$ cat src/rtl/data_type_pkg.sv
// Shared types and constants for the bfloat16 dot-product sequencer.
package data_type_pkg;

  localparam int unsigned DATA_WIDTH = 16;
  localparam int unsigned MODE_WIDTH = 2;

  localparam logic [MODE_WIDTH-1:0] MODE_ADD = 2'd0;
  localparam logic [MODE_WIDTH-1:0] MODE_MUL = 2'd1;

  localparam logic [DATA_WIDTH-1:0] BF16_ZERO = 16'h0000;

  typedef enum logic [2:0] {
    StIdle,
    StWaitOp,
    StMul,
    StAdd,
    StDone
  } dot_state_e;

  // Matches +0 and -0: exponent and fraction both clear.
  function automatic logic is_bf16_zero(input logic [DATA_WIDTH-1:0] x);
    return x[DATA_WIDTH-2:0] == '0;
  endfunction

endpackage

$ cat src/rtl/fpu_dot_fsm.sv
// Control FSM for fpu_dot_seq: state register plus next-state logic.
module fpu_dot_fsm
  import data_type_pkg::*;
(
  input  logic       clk_i,
  input  logic       rst_i,
  input  logic       start_i,
  input  logic       len_zero_i,
  input  logic       a_fire_i,
  input  logic       skip_i,
  input  logic       last_i,
  input  logic       res_ready_i,
  output dot_state_e state_o
);

  dot_state_e state_q, state_d;

  always_comb begin
    state_d = state_q;
    unique case (state_q)
      StIdle:   if (start_i) state_d = len_zero_i ? StDone : StWaitOp;
      StWaitOp: begin
        if (a_fire_i) begin
          if (skip_i) state_d = last_i ? StDone : StWaitOp;
          else        state_d = StMul;
        end
      end
      StMul:    state_d = StAdd;
      StAdd:    state_d = last_i ? StDone : StWaitOp;
      StDone:   if (res_ready_i) state_d = StIdle;
      default:  state_d = StIdle;
    endcase
  end

  always_ff @(posedge clk_i) begin
    if (rst_i) state_q <= StIdle;
    else       state_q <= state_d;
  end

  assign state_o = state_q;

endmodule

$ cat src/rtl/fpu_dot_seq.sv
// Sequences a bfloat16 dot product over a shared external combinational FPU.
// Optional FPU_DOT_ZERO_SKIP_EN: pairs with a +/-0 operand bypass MUL/ADD.
module fpu_dot_seq
  import data_type_pkg::*;
#(
  parameter int unsigned VEC_LEN = 8
) (
  input  logic                         clk_i,
  input  logic                         rst_i,
  input  logic                         start_i,
  input  logic [$clog2(VEC_LEN+1)-1:0] len_i,
  input  logic                         a_valid_i,
  output logic                         a_ready_o,
  input  logic [DATA_WIDTH-1:0]        a_i,
  input  logic [DATA_WIDTH-1:0]        b_i,
  output logic [MODE_WIDTH-1:0]        fpu_mode_o,
  output logic [DATA_WIDTH-1:0]        fpu_in1_o,
  output logic [DATA_WIDTH-1:0]        fpu_in2_o,
  input  logic [DATA_WIDTH-1:0]        fpu_out_i,
  input  logic                         fpu_ovf_i,
  output logic                         res_valid_o,
  input  logic                         res_ready_i,
  output logic [DATA_WIDTH-1:0]        res_o,
  output logic                         res_ovf_o,
  output logic                         busy_o
);

  localparam int unsigned CntW = $clog2(VEC_LEN + 1);
  localparam logic [CntW-1:0] MaxLen = CntW'(VEC_LEN);

  dot_state_e state;

  logic [DATA_WIDTH-1:0] a_q, a_d, b_q, b_d, prod_q, prod_d, acc_q, acc_d;
  logic [CntW-1:0]       cnt_q, cnt_d, len_q, len_d;
  logic                  ovf_q, ovf_d;

  logic            a_fire, skip, last;
  logic [CntW-1:0] cnt_inc, len_clamp;

  assign a_fire    = (state == StWaitOp) && a_valid_i;
  assign cnt_inc   = cnt_q + CntW'(1);
  assign last      = (cnt_inc == len_q);
  assign len_clamp = (len_i > MaxLen) ? MaxLen : len_i;

`ifdef FPU_DOT_ZERO_SKIP_EN
  assign skip = is_bf16_zero(a_i) || is_bf16_zero(b_i);
`else
  assign skip = 1'b0;
`endif

  fpu_dot_fsm u_fsm (
    .clk_i       (clk_i),
    .rst_i       (rst_i),
    .start_i     (start_i),
    .len_zero_i  (len_i == '0),
    .a_fire_i    (a_fire),
    .skip_i      (skip),
    .last_i      (last),
    .res_ready_i (res_ready_i),
    .state_o     (state)
  );

  always_comb begin
    a_d    = a_q;
    b_d    = b_q;
    prod_d = prod_q;
    acc_d  = acc_q;
    cnt_d  = cnt_q;
    len_d  = len_q;
    ovf_d  = ovf_q;
    case (state)
      StIdle: begin
        if (start_i) begin
          acc_d = BF16_ZERO;
          cnt_d = '0;
          ovf_d = 1'b0;
          len_d = len_clamp;
        end
      end
      StWaitOp: begin
        if (a_fire) begin
          a_d = a_i;
          b_d = b_i;
          if (skip) cnt_d = cnt_inc;
        end
      end
      StMul: begin
        prod_d = fpu_out_i;
        ovf_d  = ovf_q | fpu_ovf_i;
      end
      StAdd: begin
        acc_d = fpu_out_i;
        ovf_d = ovf_q | fpu_ovf_i;
        cnt_d = cnt_inc;
      end
      default: ;
    endcase
  end

  always_ff @(posedge clk_i) begin
    if (rst_i) begin
      a_q    <= BF16_ZERO;
      b_q    <= BF16_ZERO;
      prod_q <= BF16_ZERO;
      acc_q  <= BF16_ZERO;
      cnt_q  <= '0;
      len_q  <= '0;
      ovf_q  <= 1'b0;
    end else begin
      a_q    <= a_d;
      b_q    <= b_d;
      prod_q <= prod_d;
      acc_q  <= acc_d;
      cnt_q  <= cnt_d;
      len_q  <= len_d;
      ovf_q  <= ovf_d;
    end
  end

  // FPU operands are parked at zero/ADD whenever the FPU is not in use.
  always_comb begin
    fpu_mode_o = MODE_ADD;
    fpu_in1_o  = BF16_ZERO;
    fpu_in2_o  = BF16_ZERO;
    if (state == StMul) begin
      fpu_mode_o = MODE_MUL;
      fpu_in1_o  = a_q;
      fpu_in2_o  = b_q;
    end else if (state == StAdd) begin
      fpu_in1_o = acc_q;
      fpu_in2_o = prod_q;
    end
  end

  assign a_ready_o   = (state == StWaitOp);
  assign res_valid_o = (state == StDone);
  assign res_o       = res_valid_o ? acc_q : BF16_ZERO;
  assign res_ovf_o   = res_valid_o & ovf_q;
  assign busy_o      = (state != StIdle);

endmodule
$ cat config.mk
export PLATFORM = asap7
export DESIGN_NAME = fpu_dot_seq
export DESIGN_NICKNAME = d
export VERILOG_FILES = /design/src/rtl/data_type_pkg.sv /design/src/rtl/fpu_dot_fsm.sv /design/src/rtl/fpu_dot_seq.sv
export SDC_FILE = /design/constraint.sdc
export NUM_CORES = 1
export LEC_CHECK = 0
export ABC_AREA = 1
export BUFFER_PORTS_ARGS = -buffer_cell BUFx4_ASAP7_75t_R
export CAP_MARGIN = 20
export CORE_AREA = 1 1 11.7 11.9
export CORNER = TC
export DETAILED_ROUTE_END_ITERATION = 8
export DIE_AREA = 0 0 12.7 12.9
export GPL_ROUTABILITY_DRIVEN = 0
export HOLD_SLACK_MARGIN = 8.0
export PLACE_DENSITY = 0.81
export SYNTH_ARGS = -nofsm -noshare
export SYNTH_HDL_FRONTEND = slang
export SYNTH_SLANG_ARGS = --single-unit
$ cat constraint.sdc
# times in ps, capacitances in fF
create_clock -name clk_i -period 280 [get_ports clk_i]
set_clock_uncertainty 20 [all_clocks]
set_input_delay 42 -clock clk_i [delete_from_list [all_inputs] [get_ports clk_i]]
set_output_delay 42 -clock clk_i [all_outputs]
set_load 5 [all_outputs]
==> results of run 1 <==
## cell families (layout without fill, tap and decap cells)
group,count (synthesis),in the layout
flops,76,76
xor+xnor,5,5
compound gates,136,136
buf+inv,73,287
other cells,1,1
simple gates,108,108
## flip-flops by register name, summed over array words and instances, names as in the netlist
register	cells
len_q	4
cnt_q	4
b_q	16
acc_q	16
prod_q	16
u_fsm.state_o	3
ovf_q	1
a_q	16
## metal layers
layer	up-vias	track usage, %	wire, microns
M1	1784	-	-
M2	2452	22.6	504
M3	284	22.0	720
M4	72	2.81	120
M5	0	3.89	59
M6	0	0	0
M7	-	0	0
## where the power goes
group	internal, mW	switching [mW]
clock network	0.0742	0.108
registers	0.436	0.0609
logic	0.289	0.283
## path summary, 6_finish.rpt
path / from / end / slack [ps] / cells past startpoint
max: u_fsm.state_o[0]$_SDFFE_PP0P_ / fpu_in2_o[4] / -47 / 6
min: a_i[11] / a_q[11]$_SDFFE_PP0P_ / 11 / 3
max reg2reg: u_fsm.state_o[0]$_SDFFE_PP0P_ / b_q[6]$_SDFFE_PP0P_ / -8 / 8
min reg2reg: len_q[3]$_SDFFE_PP0P_ / len_q[3]$_SDFFE_PP0P_ / 46 / 1
## cell usage after synthesis (2+ instances only)
cell	count	area (sq um)
DFFHQNx1	76	22.2
NAND2x1	42	3.67
INVx1	33	1.44
OA211x2	32	3.73
OAI22x1	32	4.67
NOR2x1	25	2.19
AND2x2	23	2.01
AOI21x1	23	2.68
OA21x2	18	1.84
BUFx2	17	1.24
AOI22x1	16	2.33
BUFx3	8	0.700
OAI21x1	6	0.700
AND3x1	5	0.437
AO21x1	5	0.437
BUFx12f	5	1.31
INVx2	5	0.292
XOR2x2	4	0.642
AO32x1	3	0.350
NAND3x1	3	0.481
AND3x2	2	0.204
BUFx6f	2	0.292
NAND2x2	2	0.292
## area by class of cell
class / count / area [sq um] / share of cell area (%)
Clock inverter: 2 / 0.146 / 0.177
Multi-Input combinational cell: 249 / 29.4 / 35.6
Timing Repair Buffer: 234 / 25.2 / 30.6
Sequential cell: 76 / 22.2 / 26.9
Inverter: 39 / 1.92 / 2.34
Tie cell: 1 / 0.0437 / 0.0531
Clock buffer: 12 / 1.18 / 1.43
Tap cell: 80 / 2.33 / 2.83
## what timing repair did
| action | in CTS | in global routing |
|---|---|---|
| pin swaps | 1 | 9 |
| endpoints found under the hold margin | 69 | 2 |
| setup buffers | 9 | 5 |
| gates cloned | 2 | 2 |
| hold buffers | 76 | 2 |
| endpoints found under the setup margin | 53 | 77 |
| gates resized for setup | 151 | 13 |
## tightest hold or removal path, cell delays in order
cell     delay (ps)
BUFx2            15
BUFx4            24
OA211x2          31
## placed cells by master, fill, tap and decap left out, types with 6 or more instances in the layout
cell type,n
AND2x4,18
INVx1,32
NAND2x1,38
AOI21x1,23
OAI21x1,6
NOR2x1,25
BUFx3,20
BUFx4,68
OAI22x1,32
BUFx2,80
BUFx6f,71
OA21x2,18
NAND2x2,6
AND2x2,6
DFFHQNx1,75
OA211x2,32
AOI22x1,16
## through the flow
stage,std cells,TNS [ps],setup slack [ps],cell area [sq um]
floorplan,399,-34.1,-2.18,55.7
global placement,584,0,1.93,68.6
detailed placement,584,0,0.348,68.6
CTS,685,-2133,-48.6,81.1
global route,693,-2950,-57.8,82.4
finish,693,-2195,-47.0,82.4
==> run summary, run 1 <==
First-pass GRT wire length: 2.21 mm
Final Power: 1.25 mW
Total gr overflow: 0
Worst setup EP type: output port
Max rail drop VDD: 0.00725 V
Post-synthesis async set-or-reset flop share: 0%
Tightest Pin Transition: 91.5 ps
Post-route ant nets: 0
Syn nets: 457
Crit path cell chain: INVx2 -> AND3x4 -> INVx6 -> BUFx12f -> OAI22x1 -> BUFx6f
Initial Util: 48.4%
I/O Buffers: 110
Boundary pin count: 112
Via count: 4,592
Wire per inst: 2.03 microns
Pleak: 96.9 nW
Num rows: 40
Startpoint types: register
Area Growth Syn to Fin: 48.2%
RSZ-0062 raised after global routing: true
Fin. max-slew vios: 0
All-Layer GR Usage: 10.5%
Fmax: 3.06 GHz
Final setup violation count: 75
CTS tree: done
Drt first-iter violations: 52
Delay-heaviest family, CP: buffers and inverters
Post-Syn Instances: 399
CTS clk-pin slew, worst paths: 25 ps
Synthesized-area fraction occupied by and/or/nand/nor cells: 18.2%
Period minus WS final: 327 ps
Sequential fraction of the synthesis area: 39.9%
Clk Latency, worst-skew pair: 63 ps
Die area: 164 sq um
Post-synthesis area per instance: 0.139 sq um
Largest net degree at the start of global routing: 36
DRT Pass-1 Iters: 3
Pwr Density: 15,200 nW/um^2
Outcome: complete, but fails checks
DP HPWL: 941 microns
Post-synthesis adder-cell area fraction: 0%
Fraction of layout cells with a size suffix above 1: 56.8%
DRC viols: 0
DR vias/cell: 6.63
Final Hold Viols: 0
Compound-gate portion of the synthesized area: 30.4%
Largest fanout on the critical path: 10
Fill cells: 496
Netlist cell types: 35
Most used DFF post-synth: DFFHQNx1
Max clock buf depth: 2
Final Util: 71.7%
Syn Std Cell Area: 55.6 sq um
Largest stage delay on the critical path: 74 ps
Xor-xnor portion of the synthesized cell area: 1.44%
Critical path type: register to output port
Root Driver: BUFx4
Synth Warn #: 1
Crit path DAT: 265 ps
Max Cap Viol: 0
Worst Path Required: 218 ps
Total wire length: 1.40 mm
Hold Path Class: primary input to register
CP max stage cell: DFFHQNx2
Failing checks: negative setup slack
Die Y: 12.9 microns
Worst slew margin: 71.4%
H-tree levels: 3
Buffers & Inverters on Critical Path: 4
Final period utilization: 117%
Die width: 12.7 microns
Largest family of logic cells by synthesized area: compound AO/OA/AOI/OAI gates
Synth Register Bits: 76
Sink Count: 76
Layout net count: 668
Final setup margin: -47.0 ps
Ant. Diodes: 0
Vias in the first global route: 4,458
Worst Hold Margin: 11.4 ps
Std-Cell Core Area: 115 sq um
CTS buffer count: 9
Power figures use the tool's default switching activity.
==> run 2, diff against run 1 <==
==> constraint.sdc (replaced) <==
# times in ps, capacitances in fF
create_clock -name clk_i -period 280 [get_ports clk_i]
set_clock_uncertainty 20 [all_clocks]
set_input_delay 70 -clock clk_i [delete_from_list [all_inputs] [get_ports clk_i]]
set_output_delay 70 -clock clk_i [all_outputs]
set_load 5 [all_outputs]
==> run 2 against run 1 <==
  * The flow still finishes with violations (negative setup slack)
  * Power is 13% higher
  * Sequential cell count stayed put
  * Clock-buffer cell count is 2 higher
  * Routed wire length is 5.6% lower
  * Die area stayed put
  * Final cell count is 9.8% lower
  * Cell area is 3.8% lower
  * Critical endpoint is now fpu_in2_o[15]
==> run summary, run 2 (synthesized netlist as in run 1, its figures left out) <==
Via count: 4,194
Startpoint types: register
CTS tree: done
Fin. max-slew vios: 0
Ant. Diodes: 0
Die width: 12.7 microns
Most frequent cells in the layout: 76 x DFFHQNx1, 69 x BUFx6f, 66 x BUFx4
DR vias/cell: 6.71
Final Hold Viols: 0
DRT Pass-1 Iters: 4
Num rows: 40
Critical path type: register to output port
Clock share of power: 20.3%
Max clock buf depth: 2
Boundary pin count: 112
Placed cell count: 588
Worst R2R End: acc_q[10]$_SDFFE_PP0P_
Worst Path Required: 190 ps
R2r setup slk: -38 ps
Max rail drop VDD: 0.00932 V
Initial Util: 48.4%
Max Cap Viol: 0
RSZ-0062 raised after global routing: true
Worst setup EP type: output port
All-Layer GR Usage: 9.71%
Post-route ant nets: 0
Area Growth Syn to Fin: 42.6%
Hold Path Class: primary input to register
Wire length on M2: 498 microns
Clk Latency, worst-skew pair: 64 ps
Sequential share of power: 34.8%
Tightest Pin Transition: 90.5 ps
Last element of the critical path: fpu_in2_o[15]
Fill cells: 514
Routed wl M4: 123 microns
Largest net degree at the start of global routing: 36
Final Power: 1.42 mW
Drt first-iter violations: 97
Commonest non-fill, non-tap cell in the layout: DFFHQNx1
Min-delay src: fpu_out_i[2]
Final cell count without fillers: 625
Crit path DAT: 270 ps
Root Driver: BUFx4
Logic gate share of total power: 44.9%
H-tree levels: 3
I/O Buffers: 110
Total gr overflow: 0
Layout net count: 598
DP HPWL: 938 microns
Period minus WS final: 360 ps
Pwr Density: 17,900 nW/um^2
Largest fanout on the critical path: 6
Sw Ratio: 33.6%
Outcome: complete, but fails checks
Cell Int Power: 0.940 mW
Die area: 164 sq um
Worst slew margin: 71.7%
Die Y: 12.9 microns
First-pass GRT wire length: 2.03 mm
Final setup violation count: 89
Final setup margin: -80.1 ps
WL M3: 630 microns
Wire per inst: 2.12 microns
Std-Cell Core Area: 115 sq um
CTS clk-pin slew, worst paths: 26 ps
Post-route design area: 79.3 sq um
NetSw: 0.476 mW
Fraction of layout cells with a size suffix above 1: 50.8%
Total wire length: 1.33 mm
Final period utilization: 129%
Post-DP Area: 69.6 sq um
FF-to-FF path depth: 11
Critical path launch point: u_fsm.state_o[0]$_SDFFE_PP0P_
Fmax: 2.78 GHz
RR Startpoint: u_fsm.state_o[0]$_SDFFE_PP0P_
Sink Count: 76
DRC viols: 0
Failing checks: negative setup slack
CTS buffer count: 9
Pleak: 95.6 nW
Vias in the first global route: 4,058
[run 2: cell types whose count changed in the layout (fill, tap and decap cells not counted), sizes merged]
| cell | previous run | this run |
|---|---|---|
| BUF | 246 | 178 |
[run 2: final cells by class]
cell class	count	area, sq um	area share (%)
Clock buffer	14	2.27	2.87
Clock inverter	2	0.190	0.239
Sequential cell	76	22.2	27.9
Timing Repair Buffer	164	21.0	26.4
Tap cell	80	2.33	2.94
Multi-Input combinational cell	249	29.4	37.1
Tie cell	1	0.0437	0.0551
Inverter	39	1.94	2.44
[run 2: per-stage QoR]
stage / hold slack [ps] / setup TNS, ps / worst slack [ps] / util, %
after floorplan: 42.2 / -315 / -10.2 / -
after global placement: 47.0 / -578 / -15.0 / 60.6
after detailed placement: 46.6 / -739 / -18.9 / 60.6
after CTS: 10.7 / -4114 / -80.0 / 67.3
after global routing: 9.08 / -5243 / -85.8 / 69.0
final: 11.7 / -4627 / -80.1 / 69.0
[run 2: how the worst min path moves through the flow]
stage / cells after the start / slack, ps / end
floorplan: 1 / 42 / len_q[3]$_SDFFE_PP0P_
global placement: 1 / 47 / len_q[3]$_SDFFE_PP0P_
detailed placement: 1 / 47 / len_q[3]$_SDFFE_PP0P_
CTS: 3 / 11 / acc_q[2]$_SDFFE_PP0P_
global route: 3 / 9 / acc_q[2]$_SDFFE_PP0P_
finish: 3 / 12 / acc_q[2]$_SDFFE_PP0P_
[run 2: what timing repair did]
action                     in CTS  in global routing
setup buffers                  10                 11
gates resized for setup       142                 21
pin swaps                       7                 17
hold buffers                    0                  0
gates cloned                    2                  1
setup endpoints to repair      66                 80
[run 2: power groups by stage]
stage	Combinational, mW	Clock (mW)	Sequential, mW
global placement	0.462	0	0.508
finish	0.636	0.288	0.493
global route	0.658	0.298	0.497
CTS	0.571	0.287	0.493
floorplan	0.413	0	0.504
detailed placement	0.467	0	0.509
[run 2: worst max-delay path, cell delays in order (launching register included)]
cell      delay (ps)
DFFHQNx1          66
BUFx3             25
AND3x4            32
INVx8             13
BUFx4f            23
OAI22x1           19
BUFx6f            25
[run 2: layer usage]
metal	vias up	track usage (%)
M5	2	4.47
M3	258	18.6
M4	73	3.37
M6	0	0
M7	-	0
M1	1646	-
M2	2215	21.4
